<file path="config.mk">
export PLATFORM = asap7
export DESIGN_NAME = msf_frame_decoder
export DESIGN_NICKNAME = d
export VERILOG_FILES = /design/src/rtl/msf_pkg.sv /design/src/rtl/msf_symbol_classify.sv /design/src/rtl/msf_frame_decoder.sv
export SDC_FILE = /design/constraint.sdc
export NUM_CORES = 1
export LEC_CHECK = 0
export ABC_AREA = 0
export BUFFER_PORTS_ARGS = -buffer_cell BUFx4_ASAP7_75t_R
export CORE_ASPECT_RATIO = 0.6
export CORE_MARGIN = 1.5
export CORE_UTILIZATION = 40
export CORNER = TC
export DETAILED_ROUTE_END_ITERATION = 8
export SLEW_MARGIN = 20
export SYNTH_ARGS = -nofsm -noshare
export SYNTH_HDL_FRONTEND = slang
export SYNTH_SLANG_ARGS = --single-unit
export TNS_END_PERCENT = 20
</file>
<file path="constraint.sdc">
# times in ps, capacitances in fF
create_clock -name clk_i -period 540 [get_ports clk_i]
set_input_delay 108 -clock clk_i [delete_from_list [all_inputs] [get_ports clk_i]]
set_output_delay 108 -clock clk_i [all_outputs]
set_load 5 [all_outputs]
</file>
<file path="src/rtl/msf_pkg.sv">
// MSF decoder shared types: FSM states, second patterns
// and the per-second symbol bundle.
package msf_pkg;

  typedef enum logic [1:0] {
    HUNT    = 2'd0,
    COLLECT = 2'd1,
    CHECK   = 2'd2
  } state_e;

  localparam logic [9:0] PAT_00     = 10'b1000000000;
  localparam logic [9:0] PAT_10     = 10'b1100000000;
  localparam logic [9:0] PAT_01     = 10'b1010000000;
  localparam logic [9:0] PAT_11     = 10'b1110000000;
  localparam logic [9:0] PAT_MARKER = 10'b1111100000;

  typedef struct packed {
    logic is_marker;
    logic a;
    logic b;
    logic err;
  } symbol_t;

endpackage

</file>
<file path="src/rtl/msf_symbol_classify.sv">
// Maps one 10-slot carrier window (slot 0 = MSB)
// onto an MSF symbol.
import msf_pkg::*;

module msf_symbol_classify (
  input  logic [9:0] win_i,
  output symbol_t    sym_o
);

  always_comb begin
    sym_o = '0;
    case (win_i)
      PAT_00:     ;
      PAT_10:     sym_o.a = 1'b1;
      PAT_01:     sym_o.b = 1'b1;
      PAT_11: begin
        sym_o.a = 1'b1;
        sym_o.b = 1'b1;
      end
      PAT_MARKER: sym_o.is_marker = 1'b1;
      default:    sym_o.err = 1'b1;
    endcase
  end

endmodule

</file>
<file path="src/rtl/msf_frame_decoder.sv">
// Frames the 10 Hz carrier samples into seconds and
// emits one decoded MSF symbol per second.
import msf_pkg::*;

module msf_frame_decoder #(
  parameter int SAMPLES_PER_SEC = 10
) (
  input  logic       clk_i,
  input  logic       rst_i,
  input  logic       sample_valid_i,
  input  logic       sample_data_i,
  output logic       bits_valid_o,
  output logic       bits_is_second_00_o,
  output logic [1:0] bits_data_o,
  output logic       locked_o,
  output logic       error_o
);

  if (SAMPLES_PER_SEC != 10) begin : g_bad_rate
    $error("msf_frame_decoder: SAMPLES_PER_SEC must be 10");
  end

  state_e     state_q, state_d;
  logic [3:0] slot_q, slot_d;
  logic [9:0] win_q, win_d;
  logic [9:0] win_upd;
  logic       prev_q, prev_d;
  logic       valid_q, valid_d;
  logic       err_q, err_d;
  logic       marker_q, marker_d;
  logic [1:0] data_q, data_d;
  logic       locked_q, locked_d;
  symbol_t    sym;

  msf_symbol_classify u_classify (
    .win_i (win_upd),
    .sym_o (sym)
  );

  always_comb begin
    win_upd = win_q;
    win_upd[4'd9 - slot_q] = sample_data_i;
  end

  always_comb begin
    state_d  = state_q;
    slot_d   = slot_q;
    win_d    = win_q;
    prev_d   = prev_q;
    valid_d  = 1'b0;
    err_d    = 1'b0;
    marker_d = marker_q;
    data_d   = data_q;
    locked_d = locked_q;
    if (sample_valid_i) begin
      unique case (state_q)
        HUNT: begin
          prev_d = sample_data_i;
          if (!prev_q && sample_data_i) begin
            win_d   = PAT_00;
            slot_d  = 4'd1;
            state_d = COLLECT;
          end
        end
        COLLECT: begin
          win_d = win_upd;
          if (slot_q == 4'd9) begin
            slot_d = 4'd0;
            if (sym.err) begin
              err_d    = 1'b1;
              locked_d = 1'b0;
              prev_d   = 1'b0;
              state_d  = HUNT;
            end else begin
              valid_d  = 1'b1;
              marker_d = sym.is_marker;
              data_d   = {sym.a, sym.b};
              locked_d = 1'b1;
              state_d  = CHECK;
            end
          end else begin
            slot_d = slot_q + 4'd1;
          end
        end
        CHECK: begin
          if (sample_data_i) begin
            win_d   = PAT_00;
            slot_d  = 4'd1;
            state_d = COLLECT;
          end else begin
            // lost the second boundary; a 1 next re-arms at once
            err_d    = 1'b1;
            locked_d = 1'b0;
            prev_d   = 1'b0;
            state_d  = HUNT;
          end
        end
        default: state_d = HUNT;
      endcase
    end
  end

  always_ff @(posedge clk_i) begin
    if (rst_i) begin
      state_q  <= HUNT;
      slot_q   <= 4'd0;
      win_q    <= '0;
      prev_q   <= 1'b1;
      valid_q  <= 1'b0;
      err_q    <= 1'b0;
      marker_q <= 1'b0;
      data_q   <= 2'b00;
      locked_q <= 1'b0;
    end else begin
      state_q  <= state_d;
      slot_q   <= slot_d;
      win_q    <= win_d;
      prev_q   <= prev_d;
      valid_q  <= valid_d;
      err_q    <= err_d;
      marker_q <= marker_d;
      data_q   <= data_d;
      locked_q <= locked_d;
    end
  end

  assign bits_valid_o        = valid_q;
  assign bits_is_second_00_o = marker_q;
  assign bits_data_o         = data_q;
  assign locked_o            = locked_q;
  assign error_o             = err_q;

endmodule
</file>
==> summary.md, run 1 <==
| Metric | Value |
|---|---|
| Final slew viol count | `0` |
| Critical Path Sink Type | `flip-flop` |
| Synth-to-Final Area Change | `5.83%` |
| Global-route wire length before repair | `between 700 and 800 um` |
| Clock Latency Late Sink | `a little over 50 ps` |
| Final min period | `approximately 360 ps` |
| Post-synthesis sequential area ratio | `0.304` |
| Min Hold Slack | `~65 ps` |
| Core area | `~52 um2` |
| Syn_nets | `between 150 and 200` |
| Input/output buffers | `9` |
| DRT Pass-1 Iters | `2` |
| Crit path required time | `596 ps` |
| Io pins | `10` |
| CTS tree | `done` |
| Worst EP arrival | `417 ps` |
| DR vias/cell | `approximately 7.7` |
| Switching power share of the total | `0.265` |
| Most frequent CP cell | `OR4x1` |
| Routed WL | `454 um` |
| PD cells | `about 4000 mW/mm2` |
| Mapped Cells | `~180` |
| Crit-path slowest cell | `DFFHQNx1` |
| Actual slew at the worst max-slew pin | `142 ps` |
| Largest net degree at the start of global routing | `19` |
| Post-Syn Area | `22.0 um2` |
| Slowest stage delay, CP | `roughly 120 ps` |
| Comb power frac | `0.113` |
| LEAKAGE | `between 0.02 and 0.025 uW` |
| Skew final | `~4.6 ps` |
| Cell chain of the critical path | `INVx2 > OR4x1 > AO221x1 > OA21x2 > OR4x1 > AO32x1` |
| Peak VDD IR | `approximately 1.1 mV` |
| Reg clk slew, reported paths | `~42 ps` |
| Crit Path Category | `reg -> reg` |
| H-Tree Depth | `1` |
| Hold-fix buffers at CTS | `0` |
| Psw | `about 25 uW` |
| Fin area | `roughly 23 um2` |
| Hold Fails Final Rpt | `0` |
| Setup crit start kind | `flip-flop` |
| Diode count | `0` |
| Longest Clk Path Bufs | `2` |
| Synthesized area per cell | `0.122 um2` |
| Residual DRC count | `0` |
| Min-delay worst type | `reg -> reg` |
| Max cap viols | `0` |
| Antenna Violating Nets Remaining | `0` |
| Total track usage | `0.0496` |
| Overall power | `around 93 uW` |
| Die Y-Extent | `8.75 um` |
| YS warnings | `1` |
| Total gr overflow | `0` |
| Post-CTS setup buffer count | `0` |
| Initial Utilization | `0.427` |
| Clock power frac | `0.320` |
| Clk sink count | `23` |
| F_max | `2.77 GHz` |
| Post-CTS Resized | `0` |
| Layout cell share with drive strength beyond 1 | `0.254` |
| CTS buffer count | `3` |
| P_int | `just under 70 uW` |
| Reg power frac | `0.567` |
| Die area | `110 um2` |
| Layout Nets | `186` |
| Vias in the first global route | `1562` |
| DR iter-0 viols | `53` |
| Endpoints failing setup | `0` |
| Via count | `approximately 1700` |
| Gpl congestion | `between 0.5 and 0.6` |
| CTS root buf | `BUFx2` |
| DP Area | `~23 um2` |
| RSZ-0062 raised after global routing | `no` |
| Fin crit share | `0.669` |
| Die X | `~13 um` |
| Wire length per cell | `between 2 and 2.5 um` |
| CP max FO | `16` |
| Total Neg Setup Slack | `0 ps` |
| Status | `complete, no violations` |
| Row count | `20` |
| Slew margin rel. | `0.557` |
| Synth Register Bits | `23` |
| DP HPWL | `approximately 320 um` |
| Fillers | `roughly 270` |
| Count of different cell masters after synthesis | `30` |
layer usage:
layer / track usage / wire, um / vias to the layer above / share of wire
M1: - / - / 658 / -
M2: 0.118 / 202 / 931 / 0.44
M3: 0.0980 / 211 / 98 / 0.46
M4: 0.0177 / 37 / 8 / 0.081
M5: 0.00604 / 4 / 0 / 0.0088
M6: 0 / 0 / 0 / 0
M7: 0 / 0 / - / 0
state kept, by name, summed over array words and instances, names as in the netlist:
name                 cells
bits_is_second_00_o      1
prev_q                   1
win_q                   10
slot_q                   4
error_o                  1
bits_data_o              2
locked_o                 1
state_q                  2
bits_valid_o             1
worst paths after layout:
| path | start | end | slack, ps | cells after the start |
|---|---|---|---|---|
| max | slot_q[0] | error_o | 179 | 6 |
| max reg2reg | slot_q[0] | error_o | 179 | 6 |
| min | bits_data_o[1] | bits_data_o[1] | 65 | 2 |
| min reg2reg | bits_data_o[1] | bits_data_o[1] | 65 | 2 |
final cells by class:
type,count,area [um2],area share
Timing Repair Buffer,9,0.919,0.0394
Sequential cell,23,6.71,0.288
Tap cell,40,1.17,0.0500
Inverter,21,0.948,0.0407
Multi-Input combinational cell,124,13.2,0.564
Clock buffer,4,0.423,0.0181
layout by cell type, fill, tap and decap left out:
cell	Yosys	layout
AND2x2	9	9
OA211x2	5	5
OA22x2	1	1
INVx1	19	19
AO221x1	2	2
AND5x1	4	4
AOI211x1	2	2
INVx2	2	2
BUFx10	0	1
OR5x1	1	1
OA21x2	8	8
AND4x1	6	6
BUFx2	8	3
OR2x2	3	3
BUFx4	0	9
OAI21x1	3	3
AO21x1	15	15
AO31x2	4	4
AOI21x1	6	6
OR4x1	13	13
NAND2x2	1	1
AND3x1	5	5
NOR2x1	9	9
NAND2x1	8	8
OAI22x1	4	4
OR3x1	11	11
AO32x1	3	3
DFFHQNx1	23	23
AO22x1	1	1
power groups by stage:
| stage | registers [uW] | clock network (uW) | logic, uW |
|---|---|---|---|
| finish | 52.9 | 29.9 | 10.5 |
| detailed placement | 55.2 | 0 | 10.4 |
| global route | 53.0 | 31.9 | 10.9 |
| floorplan | 53.9 | 0 | 11.2 |
| global placement | 55.2 | 0 | 10.3 |
| CTS | 52.9 | 30.5 | 10.4 |
stage by stage:
| stage | cells | worst slack [ps] | utilization |
|---|---|---|---|
| 3_3_place_gp | 217 | 177 | 0.444 |
| 2_1_floorplan | 181 | 222 | - |
| 4_1_cts | 221 | 182 | 0.452 |
| 3_5_place_dp | 217 | 173 | 0.444 |
| 5_1_grt | 221 | 168 | 0.452 |
| 6_report | 221 | 179 | 0.452 |
cells by family after synthesis:
family / share of synthesized area
DFF: 0.304
and+or+nand+nor: 0.300
AOI/OAI and AO/OA: 0.297
buffers and inverters: 0.0986
synthesized netlist by cell type, drive strengths merged:
cell type	number	area share
AND2	9	0.036
AND3	5	0.020
AND4	6	0.028
AND5	4	0.021
AO21	15	0.060
AO22	1	0.0060
AO221	2	0.013
AO31	4	0.042
AO32	3	0.016
AOI21	6	0.032
AOI211	2	0.016
BUF	13	0.056
DFFHQN	23	0.30
INV	21	0.043
NAND2	9	0.038
NOR2	9	0.036
OA21	8	0.037
OA211	5	0.026
OA22	1	0.0066
OAI21	3	0.016
OAI22	4	0.026
OR2	3	0.012
OR3	11	0.044
OR4	13	0.060
OR5	1	0.0053
worst max-delay path: cells and delay by family (launching register included):
kind                   cells  cell delay, ps
buffers and inverters      1              47
DFF                        1             119
AOI/OAI and AO/OA          3              99
and+or+nand+nor            2              98
Power figures use the tool's default switching activity.
==> run 2: changes to the inputs <==
- clock period: 540 -> 370 ps (I/O delays scaled with it)
==> run 2 against run 1 <==
- sequential power rose by 44%
- final cell count increased by 2.3%
- critical endpoint is now bits_data_o[1]
- combinational power rose by 57%
- via count shrank 1.5%
- non-clock buffer count is 5 higher
- die area unchanged
==> summary.md, run 2 (same netlist as run 1, synthesis figures left out) <==
| Metric | Value |
|---|---|
| Status | `complete, no violations` |
| Residual DRC count | `0 (unchanged)` |
| Endpoints failing setup | `0 (unchanged)` |
| Longest Clk Path Bufs | `2 (unchanged)` |
| DR vias/cell | `7.39 (-3.7%)` |
| Die area | `110 um2 (unchanged)` |
| Total track usage | `0.0485 (-0.00113)` |
| Wire length per cell | `1.94 um (-5.4%)` |
| CP max FO | `9 (-7)` |
| DRT Pass-1 Iters | `3 (+1)` |
| Clk sink count | `23 (unchanged)` |
| Setup ws final | `36.3 ps (-142 ps)` |
| Skew final | `4.28 ps (-0.277 ps)` |
| Most frequent cells in the layout | `DFFHQNx1, INVx1, AO21x1` |
| Largest net degree at the start of global routing | `19 (unchanged)` |
| Post-CTS Resized | `0 (unchanged)` |
| Routed wl M4 | `31 um (-16%)` |
| Die Y-Extent | `8.75 um (unchanged)` |
| Layout cell share with drive strength beyond 1 | `0.274 (+0.0200)` |
| H-Tree Depth | `1 (unchanged)` |
| DP HPWL | `324 um (+1.5%)` |
| Crit path required time | `410 ps (-186 ps)` |
| Hold-fix buffers at CTS | `0 (unchanged)` |
| Crit Path Category | `reg -> reg` |
| Total Neg Setup Slack | `0 ps (unchanged)` |
| Dpl ws | `38.5 ps (-134 ps)` |
| Setup crit start kind | `flip-flop` |
| Fin cells | `226 (+2.3%)` |
| Antenna Violating Nets Remaining | `0 (unchanged)` |
| Fin crit share | `0.902 (+0.233)` |
| M3 wire length | `200 um (-5.2%)` |
| Reg clk slew, reported paths | `43 ps (about the same)` |
| PD cells | `5770 mW/mm2 (+44%)` |
| Largest Register | `win_q` |
| CTS tree | `done` |
| Top flop regs | `win_q (10), slot_q (4)` |
| Row count | `20 (unchanged)` |
| Most frequent CP cell | `AND4x1` |
| Min-delay worst type | `in -> reg` |
| Total gr overflow | `0 (unchanged)` |
| Worst path top cell family by delay | `simple AND/OR/NAND/NOR gates` |
| Final slew viol count | `0 (unchanged)` |
| Die X | `12.6 um (unchanged)` |
| Via count | `1670 (-1.5%)` |
| LEAKAGE | `0.0229 uW (+4.5%)` |
| Global-route wire length before repair | `713 um (-2.7%)` |
| Layout Nets | `191 (+2.7%)` |
| Slew margin rel. | `0.707 (+0.150)` |
| F_max | `3.00 GHz (+8.3%)` |
| Worst EP arrival | `374 ps (-43 ps)` |
| Max cap viols | `0 (unchanged)` |
| CTS buffer count | `3 (unchanged)` |
| Gpl congestion | `0.546 (+0.68%)` |
| Actual slew at the worst max-slew pin | `93.7 ps (-48.1 ps)` |
| Initial Utilization | `0.427 (unchanged)` |
| Crit-path slowest cell | `DFFHQNx1` |
| Commonest non-fill, non-tap cell in the layout | `DFFHQNx1` |
| Critical Path Sink Type | `flip-flop` |
| Io pins | `10 (unchanged)` |
| Synth-to-Final Area Change | `7.81%` |
| Diode count | `0 (unchanged)` |
| Critical path buffer and inverter count | `1 (unchanged)` |
| Largest register FFs | `10 (unchanged)` |
| CTS root buf | `BUFx2` |
| Routed WL | `439 um (-3.3%)` |
| Post-CTS setup buffer count | `0 (unchanged)` |
| Hold Fails Final Rpt | `0 (unchanged)` |
| Final min period | `334 ps (-27.6 ps)` |
| Placed cells | `222 (+2.3%)` |
| Wire length on M2 | `202 um (unchanged)` |
| Vias in the first global route | `1526 (-2.3%)` |
| Clock Latency Late Sink | `51 ps (about the same)` |
| Core area | `51.6 um2 (unchanged)` |
| RSZ-0062 raised after global routing | `no` |
| Slowest stage delay, CP | `91 ps (-28 ps)` |
| Input/output buffers | `9 (unchanged)` |
| DR iter-0 viols | `66 (+25%)` |
| Peak VDD IR | `1.75 mV (+53%)` |
| Cell chain of the critical path | `INVx1 > AND5x1 > AO21x1 > AND4x1 > AND4x1 > AO32x1` |
==> run 2: layer usage <==
metal / share of wire / GRT usage / up-vias
M1: - / - / 668
M2: 0.46 / 0.123 / 897
M3: 0.46 / 0.0896 / 92
M4: 0.071 / 0.0159 / 13
M5: 0.011 / 0.00604 / 0
M6: 0 / 0 / 0
M7: 0 / 0 / -
==> run 2: through the flow <==
stage | util | total power, uW | hold WS, ps | cell area, um2
6_report | 0.460 | 137 | 52.4 | 23.8
5_1_grt | 0.460 | 140 | 52.2 | 23.8
4_1_cts | 0.460 | 138 | 51.4 | 23.8
3_5_place_dp | 0.452 | 96.2 | 67.0 | 23.3
3_3_place_gp | 0.452 | 96.3 | 67.0 | 23.3
2_1_floorplan | - | 95.1 | 64.3 | 22.0
==> run 2: cell type report <==
cell class,count,area [um2]
timing repair buffer,14,1.36
inverter,21,0.948
tap,40,1.17
clock buffer,4,0.423
sequential,23,6.71
multi-input combinational,124,13.2
fill,274,27.9
==> run 2: worst paths after layout <==
| kind | start | endpoint | slack (ps) | cells past startpoint |
|---|---|---|---|---|
| min reg2reg | bits_data_o[0] | bits_data_o[0] | 66 | 2 |
| max | slot_q[1] | bits_data_o[1] | 36 | 6 |
| max reg2reg | slot_q[1] | bits_data_o[1] | 36 | 6 |
| min | sample_valid_i | state_q[1] | 52 | 3 |
==> run 2: worst register-to-register path, delay by kind of cell, from the launching register on <==
family,cells,stage delay [ps]
AND/OR/NAND/NOR,3,124
flip-flops,1,91
AO/OA/AOI/OAI,2,55
buffers and inverters,1,53
==> run 2: power breakdown <==
group	internal [uW]	switching [uW]	leakage [uW]
combinational	6.15	10.4	0.0174
clock	19.7	24.4	0.000512
sequential	74.6	1.79	0.00505
total	101	36.6	0.0229
==> run 3: changes to the inputs <==
- BUFFER_PORTS_ARGS: -buffer_cell BUFx4_ASAP7_75t_R -> -buffer_cell BUFx3_ASAP7_75t_R
- SKIP_CTS_REPAIR_TIMING: unset -> 1
- SYNTH_HIERARCHICAL: unset -> 1
- SYNTH_MINIMUM_KEEP_SIZE: unset -> 0
==> run 3 against run 2 <==
- final cell count down 2.7%
- die area shrank 3.3%
- critical path depth increased by 3
- power decreased by 4.3%
- worst setup slack got worse by 25 ps
- fmax shrank 6.9%
- non-clock buffer count increased by 2
- clock skew up 0.11 ps
- worst hold slack worse by 14 ps
- first-iteration DRC count is 29% lower
- sequential power down 2%
- largest power group unchanged
==> summary.md, run 3 <==
| Metric | Value |
|---|---|
| Status | `complete, no violations` |
| Peak VDD IR | `1.54 mV (-12%)` |
| Via count | `1684 (+0.84%)` |
| Switching power share of the total | `0.252 (-0.0150)` |
| PD cells | `5780 mW/mm2 (about the same)` |
| Clock Latency Late Sink | `50 ps (about the same)` |
| Hold Fails Final Rpt | `0 (unchanged)` |
| DP HPWL | `323 um (-0.25%)` |
| Total gr overflow | `0 (unchanged)` |
| Top cells by count, synth | `DFFHQNx1, INVx1, NOR2x1, OR4x1, AND4x1` |
| Setup crit start kind | `flip-flop` |
| Final slew viol count | `0 (unchanged)` |
| Synth Register Bits | `23 (unchanged)` |
| CP max FO | `9 (unchanged)` |
| Vias in the first global route | `1432 (-6.2%)` |
| Max cap viols | `0 (unchanged)` |
| Most area-consuming cells after synthesis | `DFFHQNx1, OR4x1, NOR2x1` |
| LEAKAGE | `0.0226 uW (-1.4%)` |
| Longest Clk Path Bufs | `2 (unchanged)` |
| Fin crit share | `0.969 (+0.0668)` |
| Residual DRC count | `0 (unchanged)` |
| Final min period | `358 ps (+24.7 ps)` |
| Routed WL | `438 um (-0.23%)` |
| Layout Nets | `185 (-3.1%)` |
| CTS buffer count | `3 (unchanged)` |
| Endpoints failing setup | `0 (unchanged)` |
| Crit Path Category | `reg -> reg` |
| DR iter-0 viols | `47 (-29%)` |
| Min-delay worst type | `in -> reg` |
| Ys async rst share | `0 (unchanged)` |
| Initial Utilization | `0.416 (-0.0104)` |
| Worst EP arrival | `398 ps (+25 ps)` |
| Antenna Violating Nets Remaining | `0 (unchanged)` |
| Synthesized area per cell | `0.122 um2 (+0.36%)` |
| Core area | `50.4 um2 (-2.3%)` |
| Mapped Cells | `172 (-5.0%)` |
| Dpl ws | `17.0 ps (-21.5 ps)` |
| Reg clk slew, reported paths | `42 ps (about the same)` |
| CTS root buf | `BUFx2` |
| DP Area | `22.3 um2 (-4.4%)` |
| FF-to-FF path depth | `9 (+3)` |
| Setup slack, reg-to-reg | `12 ps (-25 ps)` |
| Most common cell in the netlist | `DFFHQNx1` |
| Global-route wire length before repair | `723 um (+1.4%)` |
| Largest register FFs | `10 (unchanged)` |
| Clock power frac | `0.332 (+0.010)` |
| H-Tree Depth | `1 (unchanged)` |
| CTS tree | `done` |
| YS warnings | `33 (+32)` |
| Fin area | `22.7 um2 (-4.4%)` |
| Die Y-Extent | `8.61 um (-1.5%)` |
| Critical Path Sink Type | `flip-flop` |
| Diode count | `0 (unchanged)` |
| F_max | `2.79 GHz (-6.9%)` |
| Wire length per cell | `1.99 um (+2.5%)` |
| Count of different cell masters after synthesis | `35 (+17%)` |
| Die area | `106 um2 (-3.3%)` |
| Gpl congestion | `0.551 (+1.0%)` |
| R2R Path Start | `slot_q[2]` |
| Reg power frac | `0.569 (+0.012)` |
| R2R Path End | `locked_o` |
| Die X | `12.4 um (-1.8%)` |
| DRT Pass-1 Iters | `2 (-1)` |
| Largest net degree at the start of global routing | `19 (unchanged)` |
| Syn_nets | `176 (-4.9%)` |
| Total Neg Setup Slack | `0 ps (unchanged)` |
| Most frequent cells in the layout | `DFFHQNx1, INVx1, BUFx3` |
| Total track usage | `0.0520 (+0.00349)` |
| Top flop regs | `win_q (10), slot_q (4)` |
| Crit path required time | `410 ps (about the same)` |
| Post-synthesis sequential area ratio | `0.319 (+0.0148)` |
| DR vias/cell | `7.65 (+3.6%)` |
| Synth top area share | `0.319 (+0.0148)` |
| Overall power | `131 uW (-4.3%)` |
| Setup ws final | `11.5 ps (-24.7 ps)` |
| Slew margin rel. | `0.712 (+0.00459)` |
| Io pins | `10 (unchanged)` |
| Largest Register | `win_q` |
| Skew final | `4.39 ps (+0.111 ps)` |
| Layout cell share with drive strength beyond 1 | `0.328 (+0.0536)` |
| Synth-to-Final Area Change | `8.12%` |
| Top FF cell, synth | `DFFHQNx1` |
| Post-Syn Area | `21.0 um2 (-4.6%)` |
| Commonest non-fill, non-tap cell in the layout | `DFFHQNx1` |
| P_int | `98.1 uW (-2.4%)` |
| RSZ-0062 raised after global routing | `no` |
| Comb power frac | `0.099 (-0.021)` |
| Row count | `20 (unchanged)` |
| Worst setup startpoint | `slot_q[2]` |
| Worst setup path endpoint | `locked_o` |
| Actual slew at the worst max-slew pin | `92.2 ps (-1.47 ps)` |
| Leading area contributor after synthesis | `DFFHQNx1` |
| Input/output buffers | `9 (unchanged)` |
| Psw | `33.0 uW (-9.7%)` |
| Clk sink count | `23 (unchanged)` |
[run 3: cell count changes in the layout (fill, tap and decap cells not counted), sizes merged, moves of 3 or more]
| cell | before | now |
|---|---|---|
| AND4 | 6 | 13 |
| NAND2 | 9 | 3 |
| AO21 | 15 | 10 |
| NOR2 | 9 | 14 |
| OR3 | 11 | 6 |
| AND3 | 5 | 9 |
| AO31 | 4 | 0 |
| AO32 | 3 | 7 |
| INV | 21 | 25 |
| AND2 | 9 | 6 |
| OAI22 | 4 | 1 |
[run 3: routing by layer]
| metal | track usage | routed length [um] |
|---|---|---|
| M7 | 0 | 0 |
| M6 | 0 | 0 |
| M5 | 0.0100 | 8 |
| M4 | 0.0209 | 44 |
| M3 | 0.0845 | 179 |
| M2 | 0.140 | 207 |
[run 3: final cells by class]
class / count / area [um2]
fill: 248 / 27.7
sequential: 23 / 6.71
tap: 40 / 1.17
timing repair buffer: 16 / 1.46
clock buffer: 4 / 0.423
inverter: 25 / 1.20
multi-input combinational: 112 / 11.8
[run 3: worst min-delay path by stage]
stage                     startpoint        end  slack [ps]  cells after the start
after global routing           rst_i  slot_q[1]          39                      2
after CTS                      rst_i  slot_q[1]          38                      2
after floorplan               prev_q     prev_q          55                      1
final                          rst_i  slot_q[1]          38                      2
after global placement        prev_q     prev_q          60                      1
after detailed placement      prev_q     prev_q          59                      1
[run 3: cells by family (layout without fill, tap and decap cells)]
| logic type | Yosys count | count (layout) | share of synthesized area |
|---|---|---|---|
| and+or+nand+nor | 66 | 66 | 0.305 |
| AOI/OAI and AO/OA | 46 | 46 | 0.255 |
| buffers and inverters | 37 | 45 | 0.121 |
| DFF | 23 | 23 | 0.319 |
[run 3: per-stage QoR]
| step | cells | hold WS (ps) | utilization |
|---|---|---|---|
| 6_report | 220 | 38.1 | 0.450 |
| 5_1_grt | 220 | 39.2 | 0.450 |
| 4_1_cts | 220 | 38.2 | 0.450 |
| 3_5_place_dp | 216 | 58.9 | 0.442 |
| 3_3_place_gp | 216 | 59.6 | 0.442 |
| 2_1_floorplan | 172 | 54.8 | - |
[run 3: power by group through the flow]
stage | Combinational (uW) | Sequential (uW) | Clock, uW
2_1_floorplan | 11.9 | 77.7 | 0
4_1_cts | 12.9 | 74.6 | 44.6
3_5_place_dp | 12.9 | 78.1 | 0
3_3_place_gp | 12.9 | 78.1 | 0
6_report | 13.0 | 74.6 | 43.5
5_1_grt | 13.6 | 74.7 | 46.0
[run 3: critical path, cell delays in order, from the launching register on]
cell,delay (ps)
DFFHQNx1,90
INVx1,36
AND5x1,35
AO21x1,26
NOR2x1,11
AND4x2,43
OAI21x1,16
INVx1,14
AND4x2,41
OA31x2,32
